File: src/rtl/seg7_pkg.sv
// seg7_pkg: shared types and constants for the seven-segment scan controller.
//   scan_state_t : scan FSM states
//   NUM_DIGITS   : digits on the display
//   SEG_LUT      : hex nibble -> abcdefg (bit 6 = a, bit 0 = g), active-high
package seg7_pkg;

    typedef enum logic [1:0] {
        S_IDLE,
        S_BLANK,
        S_SHOW
    } scan_state_t;

    localparam int NUM_DIGITS = 4;

    // Entry 15 first so SEG_LUT[nib] indexes naturally.
    localparam logic [15:0][6:0] SEG_LUT = {
        7'h47, 7'h4F, 7'h3D, 7'h4E, 7'h1F, 7'h77, 7'h7B, 7'h7F,
        7'h70, 7'h5F, 7'h5B, 7'h33, 7'h79, 7'h6D, 7'h30, 7'h7E
    };

endpackage

File: src/rtl/seg7_decode.sv
// seg7_decode: combinational hex nibble to seven-segment pattern.
//   nib : in  4-bit hex digit
//   seg : out abcdefg, active-high, bit 6 = a
module seg7_decode
    import seg7_pkg::*;
(
    input  logic [3:0] nib,
    output logic [6:0] seg
);

    assign seg = SEG_LUT[nib];

endmodule

File: src/rtl/seg7_scan_ctrl.sv
// seg7_scan_ctrl: time-multiplexed 4-digit seven-segment scan controller.
// Cycles BLANK -> SHOW per digit, PWM-gates the digit enable for brightness,
// optionally suppresses leading zeros, and double-buffers the displayed value
// so a frame is never torn.
//   ledclk     : in  clock
//   rst        : in  async active-high reset
//   en         : in  scan enable; low forces IDLE with outputs off
//   load       : in  strobe, captures value into the shadow register
//   value      : in  16-bit value, digit i = value[4i+3:4i]
//   bright     : in  on-time = (bright+1)/16 of DWELL
//   lz_blank   : in  leading-zero blanking enable
//   abcdefg    : out segments (registered)
//   digit      : out one-hot digit select (registered)
//   frame_done : out one-cycle pulse at end of digit 3 SHOW (registered)
module seg7_scan_ctrl
    import seg7_pkg::*;
#(
    parameter int DWELL = 16,
    parameter int BLANK = 2
) (
    input  logic        ledclk,
    input  logic        rst,
    input  logic        en,
    input  logic        load,
    input  logic [15:0] value,
    input  logic [3:0]  bright,
    input  logic        lz_blank,
    output logic [6:0]  abcdefg,
    output logic [3:0]  digit,
    output logic        frame_done
);

    // One counter serves both phases, so size it for the longer one.
    localparam int CMAX = (DWELL > BLANK) ? DWELL : BLANK;
    localparam int CW   = $clog2(CMAX + 1);
    localparam int STEP = DWELL / 16;

    localparam logic [CW-1:0] BLANK_LAST = CW'(BLANK - 1);
    localparam logic [CW-1:0] DWELL_LAST = CW'(DWELL - 1);

    scan_state_t state, state_n;
    logic [1:0]    idx, idx_n;
    logic [CW-1:0] cnt, cnt_n;

    logic [15:0] shadow, active;
    logic        pend;

    logic [6:0] abc_n;
    logic [3:0] dig_n;
    logic       fd_n;

    logic [NUM_DIGITS-1:0][6:0] seg_all;
    logic [NUM_DIGITS-1:0]      lz_zero;
    logic [31:0]                on_lim;

    for (genvar i = 0; i < NUM_DIGITS; i++) begin : g_dec
        seg7_decode u_dec (
            .nib (active[4*i +: 4]),
            .seg (seg_all[i])
        );
    end

    // lz_zero[i]: nibbles i..3 of the active value are all zero.
    // Digit 0 always shows, so its flag is tied low.
    assign lz_zero[0] = 1'b0;
    for (genvar i = 1; i < NUM_DIGITS; i++) begin : g_lz
        assign lz_zero[i] = (active[15:4*i] == '0);
    end

    assign on_lim = (32'(bright) + 32'd1) * 32'(STEP);

    always_comb begin
        state_n = state;
        idx_n   = idx;
        cnt_n   = cnt;
        abc_n   = '0;
        dig_n   = '0;
        fd_n    = 1'b0;
        if (!en) begin
            state_n = S_IDLE;
            idx_n   = '0;
            cnt_n   = '0;
        end else begin
            case (state)
                S_IDLE: begin
                    state_n = S_BLANK;
                    idx_n   = '0;
                    cnt_n   = '0;
                end
                S_BLANK: begin
                    if (cnt == BLANK_LAST) begin
                        state_n = S_SHOW;
                        cnt_n   = '0;
                    end else begin
                        cnt_n = cnt + CW'(1);
                    end
                end
                S_SHOW: begin
                    // Segments held for the whole dwell; only the digit
                    // enable is PWM-gated.
                    abc_n = (lz_blank && lz_zero[idx]) ? 7'd0 : seg_all[idx];
                    dig_n[idx] = (32'(cnt) < on_lim);
                    if (cnt == DWELL_LAST) begin
                        state_n = S_BLANK;
                        cnt_n   = '0;
                        idx_n   = idx + 2'd1;
                        fd_n    = (idx == 2'd3);
                    end else begin
                        cnt_n = cnt + CW'(1);
                    end
                end
                default: begin
                    state_n = S_IDLE;
                    idx_n   = '0;
                    cnt_n   = '0;
                end
            endcase
        end
    end

    always_ff @(posedge ledclk or posedge rst) begin
        if (rst) begin
            state      <= S_IDLE;
            idx        <= '0;
            cnt        <= '0;
            abcdefg    <= '0;
            digit      <= '0;
            frame_done <= 1'b0;
            shadow     <= '0;
            active     <= '0;
            pend       <= 1'b0;
        end else begin
            state      <= state_n;
            idx        <= idx_n;
            cnt        <= cnt_n;
            abcdefg    <= abc_n;
            digit      <= dig_n;
            frame_done <= fd_n;
            if (load) begin
                shadow <= value;
            end
            // Transfer only at the frame boundary. A load in the same cycle
            // lands in shadow after the old shadow moves, keeping pend set.
            if (fd_n && pend) begin
                active <= shadow;
                pend   <= load;
            end else if (load) begin
                pend <= 1'b1;
            end
        end
    end

endmodule

File: config.mk
export PLATFORM = asap7
export DESIGN_NAME = seg7_scan_ctrl
export DESIGN_NICKNAME = d
export VERILOG_FILES = /design/src/rtl/seg7_pkg.sv /design/src/rtl/seg7_decode.sv /design/src/rtl/seg7_scan_ctrl.sv
export SDC_FILE = /design/constraint.sdc
export NUM_CORES = 1
export LEC_CHECK = 0
export BUFFER_PORTS_ARGS = -buffer_cell BUFx2_ASAP7_75t_R
export CAP_MARGIN = 5
export CORE_ASPECT_RATIO = 1.4
export CORE_UTILIZATION = 31
export CORNER = BC
export CTS_CLUSTER_DIAMETER = 10
export DETAILED_ROUTE_END_ITERATION = 7
export GPL_ROUTABILITY_DRIVEN = 0
export MAX_ROUTING_LAYER = M5
export PLACE_DENSITY_LB_ADDON = 0.05
export SETUP_SLACK_MARGIN = 50.0
export SYNTH_ARGS = -nofsm -noshare
export SYNTH_HDL_FRONTEND = slang
export SYNTH_HIERARCHICAL = 1
export SYNTH_MINIMUM_KEEP_SIZE = 0
export SYNTH_SLANG_ARGS = --single-unit
File: constraint.sdc
# times in ps, capacitances in fF
create_clock -name ledclk -period 384 [get_ports ledclk]
set_input_delay 19.2 -clock ledclk [delete_from_list [all_inputs] [get_ports ledclk]]
set_output_delay 19.2 -clock ledclk [all_outputs]
set_load 2 [all_outputs]
==> impl_summary.txt, run 1 <==
----------------------------------------------------
[Synthesis]
  Gate count of the mapped netlist ... 408
  Dominant cell type by area after synthesis ... DFFASRHQNx1_ASAP7_75t_R
  Most used standard cell by instance count after synthesis ... DFFASRHQNx1_ASAP7_75t_R
  Leading cell types by total area after synthesis ... DFFASRHQNx1_ASAP7_75t_R (38%), OA21x2_ASAP7_75t_R (7.9%), OA211x2_ASAP7_75t_R (6.9%)
  Synth cell types ... 38
  Syn avg cell area ... 0.1327 sq um
  Most frequent cells after synthesis ... DFFASRHQNx1_ASAP7_75t_R (54), INVx1_ASAP7_75t_R (44), OA21x2_ASAP7_75t_R (42)
  Combined area of all synthesized cells ... 54.14 sq um
  Total of flip-flops plus latches after synthesis ... 54
  Synth top area share ... 37.81%
  Prevailing post-synth register cell ... DFFASRHQNx1_ASAP7_75t_R
  Ys async rst share ... 100.0%
  Synth warn ... 36
  Part of the Yosys area used for sequential elements ... 37.81%

[Timing]
  Setup violation total in the final timing report ... 0
  Clock Skews ... 4.219 ps
  Slew at the pin closest to its max-slew limit ... 204.2 ps
  Number of max-slew violations in the final report ... 0
  Hold Fails Final Rpt ... 0
  Max transition margin ... 36.19%
  Highest clock rate ... 4009 MHz
  Post-route setup TNS ... 0 ps
  Final critical path time including I/O delays and setup ... 249.4 ps
  Post-route fraction of the period consumed by the critical path ... 64.95%
  Setup repair after global routing missed its margin ... no

[Floorplanning]
  Starting utilization of the core area ... 31.62%
  Number of cell rows ... 57
  Die outline width ... 13.17 um
  Die area ... 232.2 sq um
  Height of the die ... 17.64 um
  CORE AREA ... 171.2 sq um
  Number of top-level pins ... 37

[Cells and area]
  Net count reported at finish ... 536
  Fraction of layout cells with a size suffix above 1 ... 44.14%
  Area growth from synthesis to final layout ... 16.19%
  Final instance area ... 62.90 sq um
  Antenna diode instance count ... 0

[Drt]
  Average via count per standard cell ... 6.032
  Number of design-rule violations left by the first detailed-router iteration ... 122
  Number of vias in the routed layout ... 3776
  Per-cell routed wire length ... 1.674 um
  Detail Route Antenna Nets ... 0
  Residual DRC count ... 0
  Drt first pass iters ... 4
  WL final ... 1048 um

[GRT]
  Wire length of the first global-routing pass ... 1736 um
  Gr ovfl total ... 0
  Global Route Usage Sum ... 7.456%
  Pin count of the biggest net entering global routing ... 55
  Number of global-route vias before repair ... 3564

[Clocking]
  Worst-Skew Late Latency ... 46 ps
  Post-CTS Setup Repair Bufs ... 0
  Clock tree from TritonCTS ... done
  Sink count of the clock tree ... 54
  Cell chosen for the clock root ... BUFx4_ASAP7_75t_R
  Clk slew on worst S/H paths ... 24 ps
  Max Buffers Root-to-Sink ... 2
  Clock H-tree levels ... 2
  TritonCTS Buffers ... 5

[Critical path]
  Worst setup EP type ... register
  Setup crit start kind ... register
  Endpoint arrival time on the critical path ... 291 ps
  CP Class ... reg2reg
  Required time of the worst setup path ... 425 ps
  Largest driver fanout on the critical path ... 17
  Launching element of the worst setup path ... idx[0]$_DFFE_PP0P_
  Start of the worst register-to-register path ... idx[0]$_DFFE_PP0P_

[Power and ir drop]
  Total leakage power ... 37.56 nW
  Power Total ... 0.0003610 W
  PD cells ... 5739 nW/um^2
  Peak supply drop ... 2.024 mV

[Min path]
  Launch point of the worst hold path ... en
  Min-delay worst type ... in2reg

[Run status]
  Outcome ... finished clean

[Run]
  Max-cap violations ... 0

[Placement]
  Cell Area, Placed ... 59.36 sq um
  Hpwl dp ... 787.8 um
  Port buffer count ... 36

----------------------------------------------------
[repair_timing]
| action | 4_1_cts | 5_1_grt |
|---|---|---|
| hold endpoints to repair | 20 | 0 |
| hold buffers | 33 | 0 |
| resized for setup | 0 | 0 |
[layout make-up]
class,count,area [sq um]
inverter,54,2.566
clock buffer,6,0.6853
tie,54,2.362
tap,114,3.324
timing repair buffer,71,5.205
fill,884,108.3
sequential,54,20.47
clock inverter,2,0.4520
multi-input combinational,271,27.83
[cell families after synthesis]
| kind of cell | share of synthesized area [%] |
|---|---|
| simple gates | 23.16 |
| other cells | 0.08080 |
| fa+ha+maj | 0.9696 |
| compound gates | 25.50 |
| flops | 37.81 |
| xor+xnor | 1.778 |
| buf+inv | 10.69 |
[path summary, 6_finish.rpt]
path	slack (ps)	cells past startpoint	end
worst max-delay path	135	4	active[5]$_DFFE_PP0P_
worst min-delay path	2	3	cnt[2]$_DFF_PP0_
worst max register to register	135	4	active[5]$_DFFE_PP0P_
worst min register to register	40	1	active[12]$_DFFE_PP0P_
max in group asynchronous	345	3	active[4]$_DFFE_PP0P_
min in group asynchronous	5	3	abcdefg[0]$_DFF_PP0_
[worst max-delay path: stages, from the launching register on]
cell and delay, ps:
DFFASRHQNx1_ASAP7_75t_R 76, OR2x2_ASAP7_75t_R 26, OR5x1_ASAP7_75t_R 69, NOR2x2_ASAP7_75t_R 52, AOI21x1_ASAP7_75t_R 12
[flip-flops by register name, summed over array words and instances (netlist names)]
register / count
shadow: 16
active: 16
abcdefg: 7
pend: 1
idx: 2
cnt: 5
frame_done: 1
state: 2
digit: 4
[layer usage]
metal | vias up | share of wire [%] | wire length, um | track usage (%)
M7 | - | 0 | 0 | -
M6 | 0 | 0 | 0 | -
M5 | 0 | 2.2 | 23 | 1.433
M4 | 20 | 3.4 | 36 | 1.100
M3 | 99 | 52 | 544 | 12.27
M2 | 2100 | 42 | 444 | 12.90
M1 | 1557 | - | - | -
[through the flow]
stage	setup WS [ps]	std cells	hold slack, ps	util [%]
6_report	134.6	626	2.064	36.74
3_5_place_dp	135.4	585	35.32	34.67
2_1_floorplan	173.6	461	23.63	-
5_1_grt	122.7	626	1.372	36.74
3_3_place_gp	138.8	585	35.17	34.67
4_1_cts	133.1	626	1.723	36.74
[placed cells by master (no fill, tap or decap), drive strengths merged, types with 2 or more instances in the layout]
cell type,netlist,layout
OA22,4,4
AND2,37,37
OR4,15,15
OA21,42,42
NOR2,3,3
NAND2,27,27
INV,54,55
NAND3,2,2
XOR2,5,5
OAI21,2,2
OA211,32,32
MAJ,4,4
AND3,12,12
TIEHI,1,54
OR2,4,4
AND4,8,8
AOI21,20,20
BUF,28,77
AO21,22,22
DFFASRHQN,54,54
OR3,25,25
[power by group]
part	internal, W	switching (W)
clock network	0.0000490	0.0000780
registers	0.000168	0.0000100
logic	0.0000289	0.0000272
total	0.000246	0.000115
Note: power is estimated with default switching activity, not from simulation.
==> run 2: changes to the inputs <==
ABC_AREA = 1   (was not set)
clock period = 260 ps   (was 384 ps; I/O delays follow)
==> run 2 against run 1 <==
Net effect: synthesized cell count is 23% higher; first-iteration DRC count shrank 45%; core utilization is 0.11 points lower; sequential power up 34%; routed wire length increased by 13%; die area rose by 17%; power up 59%.
==> impl_summary.txt, run 2 <==
----------------------------------------------------
[Drt]
  Average via count per standard cell ... 5.562 (was 6.032)
  Per-cell routed wire length ... 1.545 um (was 1.674 um)
  Routed M2 length ... 502 um (was 444 um)
  Number of vias in the routed layout ... 4249 (was 3776)
  Detail Route Antenna Nets ... 0 (unchanged)
  Number of design-rule violations left by the first detailed-router iteration ... 67 (was 122)
  Routed length on M3 ... 616 um (was 544 um)
  Residual DRC count ... 0 (unchanged)
  Length of routed M4 wiring ... 38 um (was 36 um)
  WL final ... 1180 um (was 1048 um)
  Drt first pass iters ... 2 (was 4)

[Clocking]
  Clock tree from TritonCTS ... done (unchanged)
  Worst-Skew Late Latency ... 46 ps (about the same)
  Max Buffers Root-to-Sink ... 2 (unchanged)
  Clk slew on worst S/H paths ... 23 ps (was 24 ps)
  TritonCTS Buffers ... 5 (unchanged)
  Clock H-tree levels ... 2 (unchanged)
  Sink count of the clock tree ... 54 (unchanged)
  Cell chosen for the clock root ... BUFx4_ASAP7_75t_R (unchanged)

[Critical path]
  Worst setup EP type ... register (unchanged)
  Start of the worst register-to-register path ... active[5]$_DFFE_PP0P_ (was idx[0]$_DFFE_PP0P_)
  CP Class ... reg2reg (unchanged)
  Critical-path top delay cell ... DFFASRHQNx1_ASAP7_75t_R (unchanged)
  Required time of the worst setup path ... 294 ps (was 425 ps)
  Critical Path, Cell by Cell ... INVx1 > XOR2x1 > AO21x2 > NAND2x2 > INVx1 > OAI22x1 > OAI21x1 > AOI21x1 (was OR2x2 > OR5x1 > NOR2x2 > AOI21x1)
  Delay of the slowest critical-path stage ... 42 ps (was 76 ps)
  Largest driver fanout on the critical path ... 11 (was 17)
  Most frequent CP cell ... INVx1_ASAP7_75t_R
  Worst Path Buf+Inv ... 2 (was 0)
  Endpoint arrival time on the critical path ... 237 ps (was 291 ps)
  Setup crit start kind ... register (unchanged)
  Launching element of the worst setup path ... active[5]$_DFFE_PP0P_ (was idx[0]$_DFFE_PP0P_)
  CP top delay family ... compound AO/OA/AOI/OAI gates (was simple AND/OR/NAND/NOR gates)

[Min path]
  Min-delay worst type ... in2reg (unchanged)
  Launch point of the worst hold path ... bright[0] (was en)

[Synthesis]
  Dominant cell type by area after synthesis ... DFFASRHQNx1_ASAP7_75t_R (unchanged)
  Total of flip-flops plus latches after synthesis ... 54 (unchanged)
  Synth top area share ... 31.64% (was 37.81%)
  Synth cell types ... 35 (was 38)
  Gate count of the mapped netlist ... 501 (was 408)
  Most used standard cell by instance count after synthesis ... INVx1_ASAP7_75t_R (was DFFASRHQNx1_ASAP7_75t_R)
  Combined area of all synthesized cells ... 64.71 sq um (was 54.14 sq um)
  Leading cell types by total area after synthesis ... DFFASRHQNx1_ASAP7_75t_R (32%), OAI21x1_ASAP7_75t_R (12%), AOI21x1_ASAP7_75t_R (7.8%) (was DFFASRHQNx1_ASAP7_75t_R (38%), OA21x2_ASAP7_75t_R (7.9%), OA211x2_ASAP7_75t_R (6.9%))
  Syn avg cell area ... 0.1292 sq um (was 0.1327 sq um)
  Prevailing post-synth register cell ... DFFASRHQNx1_ASAP7_75t_R (unchanged)
  Part of the Yosys area used for sequential elements ... 31.64% (was 37.81%)
  Ys async rst share ... 100.0% (unchanged)
  Most frequent cells after synthesis ... INVx1_ASAP7_75t_R (82), OAI21x1_ASAP7_75t_R (64), DFFASRHQNx1_ASAP7_75t_R (54) (was DFFASRHQNx1_ASAP7_75t_R (54), INVx1_ASAP7_75t_R (44), OA21x2_ASAP7_75t_R (42))
  Synth warn ... 36 (unchanged)

[Cells and area]
  Most common library cell in the layout ignoring fill and taps ... BUFx2_ASAP7_75t_R (unchanged)
  Area growth from synthesis to final layout ... 16.99% (was 16.19%)
  Fraction of layout cells with a size suffix above 1 ... 28.21% (was 44.14%)
  Non-filler cells, final ... 764 (was 626)
  Antenna diode instance count ... 0 (unchanged)
  Net count reported at finish ... 662 (was 536)
  End-of-flow core utilization ... 36.63% (was 36.74%)
  Registers with the most flip-flops ... active (16), shadow (16), abcdefg (7) (unchanged)
  Commonest cells after routing, fill and taps aside ... BUFx2_ASAP7_75t_R (88), INVx1_ASAP7_75t_R (79), OAI21x1_ASAP7_75t_R (64), DFFASRHQNx1_ASAP7_75t_R (54), TIEHIx1_ASAP7_75t_R (54) (was BUFx2_ASAP7_75t_R (69), DFFASRHQNx1_ASAP7_75t_R (54), TIEHIx1_ASAP7_75t_R (54), INVx1_ASAP7_75t_R (44), OA21x2_ASAP7_75t_R (42))

[GRT]
  Wire length of the first global-routing pass ... 1995 um (was 1736 um)
  Number of global-route vias before repair ... 4185 (was 3564)
  Pin count of the biggest net entering global routing ... 55 (unchanged)
  Global Route Usage Sum ... 7.424% (was 7.456%)
  Gr ovfl total ... 0 (unchanged)

[Timing]
  Post-route setup slack ... 56.76 ps (was 134.6 ps)
  Number of max-slew violations in the final report ... 0 (unchanged)
  Post-route fraction of the period consumed by the critical path ... 78.17% (was 64.95%)
  Max transition margin ... 52.01% (was 36.19%)
  Setup violation total in the final timing report ... 0 (unchanged)
  Final critical path time including I/O delays and setup ... 203.2 ps (was 249.4 ps)
  Post-route setup TNS ... 0 ps (unchanged)
  Clock Skews ... 2.770 ps (was 4.219 ps)
  Hold Fails Final Rpt ... 0 (unchanged)
  Slew at the pin closest to its max-slew limit ... 153.6 ps (was 204.2 ps)
  Highest clock rate ... 4920 MHz (was 4009 MHz)
  Setup repair after global routing missed its margin ... yes (was no)

[Floorplanning]
  Starting utilization of the core area ... 31.31% (was 31.62%)
  CORE AREA ... 206.7 sq um (was 171.2 sq um)
  Number of cell rows ... 63 (was 57)
  Height of the die ... 19.09 um (was 17.64 um)
  Number of top-level pins ... 37 (unchanged)
  Die area ... 271.3 sq um (was 232.2 sq um)
  Die outline width ... 14.21 um (was 13.17 um)

[Power and ir drop]
  PD cells ... 7589 nW/um^2 (was 5739 nW/um^2)
  Clk network pwr share ... 31.1% (was 35.2%)
  NetSw ... 0.0002232 W (was 0.0001152 W)
  Total leakage power ... 43.37 nW (was 37.56 nW)
  Peak supply drop ... 3.061 mV (was 2.024 mV)
  Logic gate share of total power ... 27.3% (was 15.6%)
  Switching fraction of total power ... 38.85% (was 31.91%)
  Seq pwr share ... 41.5% (was 49.3%)
  P_int ... 0.0003513 W (was 0.0002458 W)

[Placement]
  Number of instances in the placed design ... 696 (was 585)
  Post-Place Setup Slack ... 53.61 ps (was 135.4 ps)
  Port buffer count ... 36 (unchanged)
  Hpwl dp ... 908.5 um (was 787.8 um)

[Run status]
  Outcome ... finished clean (unchanged)

[Run]
  Max-cap violations ... 0 (unchanged)

----------------------------------------------------
==> run 2: cell types whose count changed in the layout (fill, tap and decap cells not counted), moves of 15 or more <==
| cell | delta |
|---|---|
| OR3x1_ASAP7_75t_R | -21 |
| OA211x2_ASAP7_75t_R | -32 |
| INVx1_ASAP7_75t_R | +35 |
| OAI21x1_ASAP7_75t_R | +62 |
| NAND2x1_ASAP7_75t_R | +22 |
| BUFx3_ASAP7_75t_R | +15 |
| NOR2x1_ASAP7_75t_R | +40 |
| AND2x2_ASAP7_75t_R | -30 |
| BUFx2_ASAP7_75t_R | +19 |
| OA21x2_ASAP7_75t_R | -35 |
| AOI21x1_ASAP7_75t_R | +23 |
| NAND3x1_ASAP7_75t_R | +18 |
| NAND2x2_ASAP7_75t_R | +16 |
==> run 2: cell type report <==
cell class	instances	area [sq um]
Clock buffer	6	0.6853
Sequential cell	54	20.47
Timing Repair Buffer	107	8.194
Tap cell	126	3.674
Fill cell	1084	131.0
Multi-Input combinational cell	318	35.39
Tie cell	54	2.362
Clock inverter	2	0.1458
Inverter	97	4.782
==> run 2: cell families (layout without fill, tap and decap cells) <==
logic type | after synthesis | in the layout | share of synthesized area, %
DFF | 54 | 54 | 31.64
and+or+nand+nor | 159 | 159 | 26.90
buffers and inverters | 128 | 212 | 13.61
xor gates and xnor gates | 3 | 3 | 0.7886
other | 1 | 54 | 0.06760
AOI/OAI and AO/OA | 155 | 155 | 26.79
adders and majority gates | 1 | 1 | 0.2028
==> run 2: metrics by stage <==
| stage | power (W) | area [sq um] | hold WS, ps |
|---|---|---|---|
| floorplan | 0.0003614 | 67.02 | 15.30 |
| global placement | 0.0003836 | 70.22 | 26.87 |
| detailed placement | 0.0003840 | 70.22 | 27.06 |
| CTS | 0.0005831 | 74.84 | 0.5038 |
| global route | 0.0005992 | 75.70 | 1.369 |
| finish | 0.0005745 | 75.70 | 1.463 |
==> run 2: what timing repair did <==
| action | CTS | global route |
|---|---|---|
| endpoints found under the hold margin | 23 | 0 |
| resized for setup | 0 | 3 |
| hold buffers | 52 | 0 |
| endpoints found under the setup margin | 0 | 14 |
| setup buffers | 0 | 8 |
==> run 2: final timing paths <==
check | end | slack (ps) | cells past startpoint
hold / removal | digit[3]$_DFF_PP0_ | 1 | 4
min in group asynchronous | state[0]$_DFFE_PP0P_ | 2 | 3
max in group asynchronous | active[2]$_DFFE_PP0P_ | 227 | 3
setup reg to reg | abcdefg[5]$_DFF_PP0_ | 57 | 8
setup / recovery | abcdefg[5]$_DFF_PP0_ | 57 | 8
hold reg to reg | active[7]$_DFFE_PP0P_ | 52 | 3
==> run 2: routing by layer <==
| metal | vias to the layer above | GRT usage (%) | part of all wire, % |
|---|---|---|---|
| M1 | 1788 | - | - |
| M6 | 0 | - | 0 |
| M4 | 22 | 1.240 | 3.2 |
| M2 | 2348 | 13.17 | 43 |
| M5 | 0 | 1.340 | 1.9 |
| M7 | - | - | 0 |
| M3 | 91 | 11.89 | 52 |
==> run 2: worst reg2reg max path, delay by kind of cell (launching register included) <==
kind                      cells  stage delay, ps
and+or+nand+nor               1               8
xor gates and xnor gates      1              37
AOI/OAI and AO/OA             4              58
DFF                           1              42
buffers and inverters         2              47
==> run 2: power by group through the flow <==
stage	sequential (W)	combinational (W)	clock (W)
after floorplan	0.000241	0.000121	0
after global placement	0.000246	0.000138	0
after detailed placement	0.000246	0.000138	0
after CTS	0.000239	0.000159	0.000185
after global routing	0.000240	0.000167	0.000192
final	0.000239	0.000157	0.000179
==> run 3: changes to the inputs <==
clock period = 190 ps   (was 260 ps; I/O delays follow)
==> run 3 against run 2 <==
Net effect: maximum frequency grew 14%; highest routed layer unchanged; first-iteration DRC count is 25% higher; worst hold slack improved by 1.1 ps; power up 50%; worst setup slack worse by 46 ps; largest cell class unchanged; sequential share of layout area down 2.9 points; largest power group unchanged.
==> impl_summary.txt, run 3 (synthesized netlist as in run 2, its figures left out) <==
----------------------------------------------------
[Timing]
  Number of max-slew violations in the final report ... 0 (unchanged)
  Worst Hold Margin ... 2.594 ps (was 1.463 ps)
  Setup repair after global routing missed its margin ... yes (unchanged)
  Hold Fails Final Rpt ... 0 (unchanged)
  Post-route setup TNS ... 0 ps (unchanged)
  Highest clock rate ... 5592 MHz (was 4920 MHz)
  Clock Skews ... 4.843 ps (was 2.770 ps)
  Max transition margin ... 67.03% (was 52.01%)
  Slew at the pin closest to its max-slew limit ... 105.5 ps (was 153.6 ps)
  Final critical path time including I/O delays and setup ... 178.8 ps (was 203.2 ps)
  Post-route fraction of the period consumed by the critical path ... 94.12% (was 78.17%)
  Setup violation total in the final timing report ... 0 (unchanged)

[Drt]
  Drt first pass iters ... 2 (unchanged)
  Per-cell routed wire length ... 1.447 um (was 1.545 um)
  Number of vias in the routed layout ... 4397 (was 4249)
  Number of design-rule violations left by the first detailed-router iteration ... 84 (was 67)
  WL final ... 1205 um (was 1180 um)
  Residual DRC count ... 0 (unchanged)
  Average via count per standard cell ... 5.279 (was 5.562)
  Detail Route Antenna Nets ... 0 (unchanged)

[Power and ir drop]
  NetSw ... 0.0003452 W (was 0.0002232 W)
  Seq pwr share ... 37.2% (was 41.5%)
  Total leakage power ... 55.52 nW (was 43.37 nW)
  Peak supply drop ... 4.124 mV (was 3.061 mV)
  P_int ... 0.0005176 W (was 0.0003513 W)
  Clk network pwr share ... 28.1% (was 31.1%)
  PD cells ... 10170 nW/um^2 (was 7589 nW/um^2)
  Switching fraction of total power ... 40.01% (was 38.85%)
  Logic gate share of total power ... 34.7% (was 27.3%)

[Cells and area]
  Antenna diode instance count ... 0 (unchanged)
  Fraction of layout cells with a size suffix above 1 ... 40.17% (was 28.21%)
  Most common library cell in the layout ignoring fill and taps ... BUFx2_ASAP7_75t_R (unchanged)
  Final instance area ... 84.83 sq um (was 75.70 sq um)
  Commonest cells after routing, fill and taps aside ... BUFx2_ASAP7_75t_R (91), OAI21x1_ASAP7_75t_R (64), INVx1_ASAP7_75t_R (62), BUFx3_ASAP7_75t_R (60) (was BUFx2_ASAP7_75t_R (88), INVx1_ASAP7_75t_R (79), OAI21x1_ASAP7_75t_R (64), DFFASRHQNx1_ASAP7_75t_R (54), TIEHIx1_ASAP7_75t_R (54))
  Net count reported at finish ... 731 (was 662)
  Registers with the most flip-flops ... active (16), shadow (16), abcdefg (7) (unchanged)
  Area growth from synthesis to final layout ... 31.10% (was 16.99%)
  Non-filler cells, final ... 833 (was 764)

[Min path]
  Min-delay worst type ... in2reg (unchanged)
  Worst Hold End ... digit[3]$_DFF_PP0_ (unchanged)
  Cell depth of the worst hold path ... 5 (was 4)
  Launch point of the worst hold path ... bright[1] (was bright[0])

[Critical path]
  Cell depth of the worst flop-to-flop path ... 10 (was 8)
  Largest driver fanout on the critical path ... 5 (was 11)
  Start of the worst register-to-register path ... active[14]$_DFFE_PP0P_ (was active[5]$_DFFE_PP0P_)
  Reg-to-reg setup timing slack ... 11 ps (was 57 ps)
  Worst setup EP type ... register (unchanged)
  Endpoint of the worst-slack reg-to-reg timing path ... abcdefg[5]$_DFF_PP0_ (unchanged)
  Setup crit start kind ... register (unchanged)
  Required time of the worst setup path ... 223 ps (was 294 ps)
  Critical-path top delay cell ... DFFASRHQNx1_ASAP7_75t_R (unchanged)
  Delay of the slowest critical-path stage ... 48 ps (was 42 ps)
  Critical Path, Cell by Cell ... INVx2 > INVx8 > AOI21x1 > NAND2x1 > NAND2x1 > NAND2x1 > OAI21x1 > AOI21x1 > OAI21x1 > AOI21x1 (was INVx1 > XOR2x1 > AO21x2 > NAND2x2 > INVx1 > OAI22x1 > OAI21x1 > AOI21x1)
  CP Class ... reg2reg (unchanged)
  Endpoint arrival time on the critical path ... 212 ps (was 237 ps)

[Floorplanning]
  Number of top-level pins ... 37 (unchanged)
  Die outline width ... 14.21 um (unchanged)
  Starting utilization of the core area ... 31.31% (unchanged)
  CORE AREA ... 206.7 sq um (unchanged)
  Die area ... 271.3 sq um (unchanged)
  Number of cell rows ... 63 (unchanged)
  Height of the die ... 19.09 um (unchanged)

[Clocking]
  Sink count of the clock tree ... 54 (unchanged)
  Clock tree from TritonCTS ... done (unchanged)
  Worst-Skew Late Latency ... 49 ps (was 46 ps)
  Clock H-tree levels ... 2 (unchanged)
  Clk slew on worst S/H paths ... 26 ps (was 23 ps)
  Max Buffers Root-to-Sink ... 2 (unchanged)
  TritonCTS Buffers ... 5 (unchanged)
  Cell chosen for the clock root ... BUFx4_ASAP7_75t_R (unchanged)

[Run status]
  Outcome ... finished clean (unchanged)

[Placement]
  Cell Area, Placed ... 73.29 sq um (was 70.22 sq um)
  Hpwl dp ... 913.2 um (was 908.5 um)
  Port buffer count ... 36 (unchanged)
  Number of instances in the placed design ... 720 (was 696)

[GRT]
  Number of global-route vias before repair ... 4314 (was 4185)
  Global Route Usage Sum ... 7.709% (was 7.424%)
  Gr ovfl total ... 0 (unchanged)
  Pin count of the biggest net entering global routing ... 55 (unchanged)
  Wire length of the first global-routing pass ... 2048 um (was 1995 um)

[Run]
  Max-cap violations ... 0 (unchanged)

----------------------------------------------------
[run 3: changes by cell type in the layout (fill, tap and decap cells not counted), moves of 3 or more]
cell,previous run,this run
BUFx3_ASAP7_75t_R,17,60
NAND2x1_ASAP7_75t_R,49,38
NOR2x2_ASAP7_75t_R,10,14
NAND2x2_ASAP7_75t_R,16,27
INVx2_ASAP7_75t_R,11,22
NAND3x1_ASAP7_75t_R,20,17
INVx3_ASAP7_75t_R,5,8
INVx1_ASAP7_75t_R,79,62
BUFx2_ASAP7_75t_R,88,91
NOR2x1_ASAP7_75t_R,42,38
BUFx6f_ASAP7_75t_R,2,23
NAND3x2_ASAP7_75t_R,1,4
[run 3: critical path, delay by kind of cell, from the launching register on]
kind | cells | cell delay, ps
buffers and inverters | 2 | 28
AO/OA/AOI/OAI | 5 | 56
flip-flops | 1 | 48
AND/OR/NAND/NOR | 3 | 31
[run 3: cell type report]
class | instances | area [sq um]
inverters | 97 | 5.234
repair buffers | 174 | 15.24
multi-input cells | 318 | 36.71
clock buffers | 5 | 0.5103
tie cells | 54 | 2.362
clock inverters | 3 | 0.5249
repair inverters | 2 | 0.1021
flip-flops and latches | 54 | 20.47
well taps | 126 | 3.674
fillers | 1077 | 121.8
[run 3: power by group through the flow]
stage	logic (W)	clock network, W	registers (W)
CTS	0.000301	0.000254	0.000321
global placement	0.000209	0	0.000331
detailed placement	0.000209	0	0.000332
floorplan	0.000171	0	0.000330
global route	0.000315	0.000266	0.000323
finish	0.000299	0.000242	0.000321
[run 3: layer usage]
metal | GRT usage (%) | up-vias | routed length, um
M1 | - | 1925 | -
M7 | - | - | 0
M4 | 1.493 | 23 | 43
M3 | 12.56 | 73 | 645
M5 | 1.520 | 0 | 26
M2 | 13.09 | 2376 | 488
M6 | - | 0 | 0
[run 3: through the flow]
stage	total power [W]	worst slack (ps)	utilization, %
finish	0.0008628	11.17	41.04
global placement	0.0005401	8.140	35.46
detailed placement	0.0005408	6.115	35.46
floorplan	0.0005007	5.819	-
CTS	0.0008757	12.05	40.57
global route	0.0009037	2.536	41.04
[run 3: timing repair]
action / 4_1_cts / 5_1_grt
endpoints found under the hold margin: 78 / 0
gates resized for setup: 48 / 3
setup endpoints to repair: 37 / 38
pin swaps: 34 / 23
gates cloned: 3 / 0
hold buffers: 55 / 0
setup buffers: 37 / 10
[run 3: worst max path at each step]
| stage | from | endpoint | slack (ps) | depth (start not counted) |
|---|---|---|---|---|
| 3_5_place_dp | active[10]$_DFFE_PP0P_ | abcdefg[3]$_DFF_PP0_ | 6 | 9 |
| 6_report | active[14]$_DFFE_PP0P_ | abcdefg[5]$_DFF_PP0_ | 11 | 10 |
| 4_1_cts | active[14]$_DFFE_PP0P_ | abcdefg[5]$_DFF_PP0_ | 12 | 10 |
| 2_1_floorplan | cnt[1]$_DFF_PP0_ | active[5]$_DFFE_PP0P_ | 6 | 7 |
| 5_1_grt | active[14]$_DFFE_PP0P_ | abcdefg[3]$_DFF_PP0_ | 3 | 9 |
| 3_3_place_gp | active[10]$_DFFE_PP0P_ | abcdefg[6]$_DFF_PP0_ | 8 | 9 |
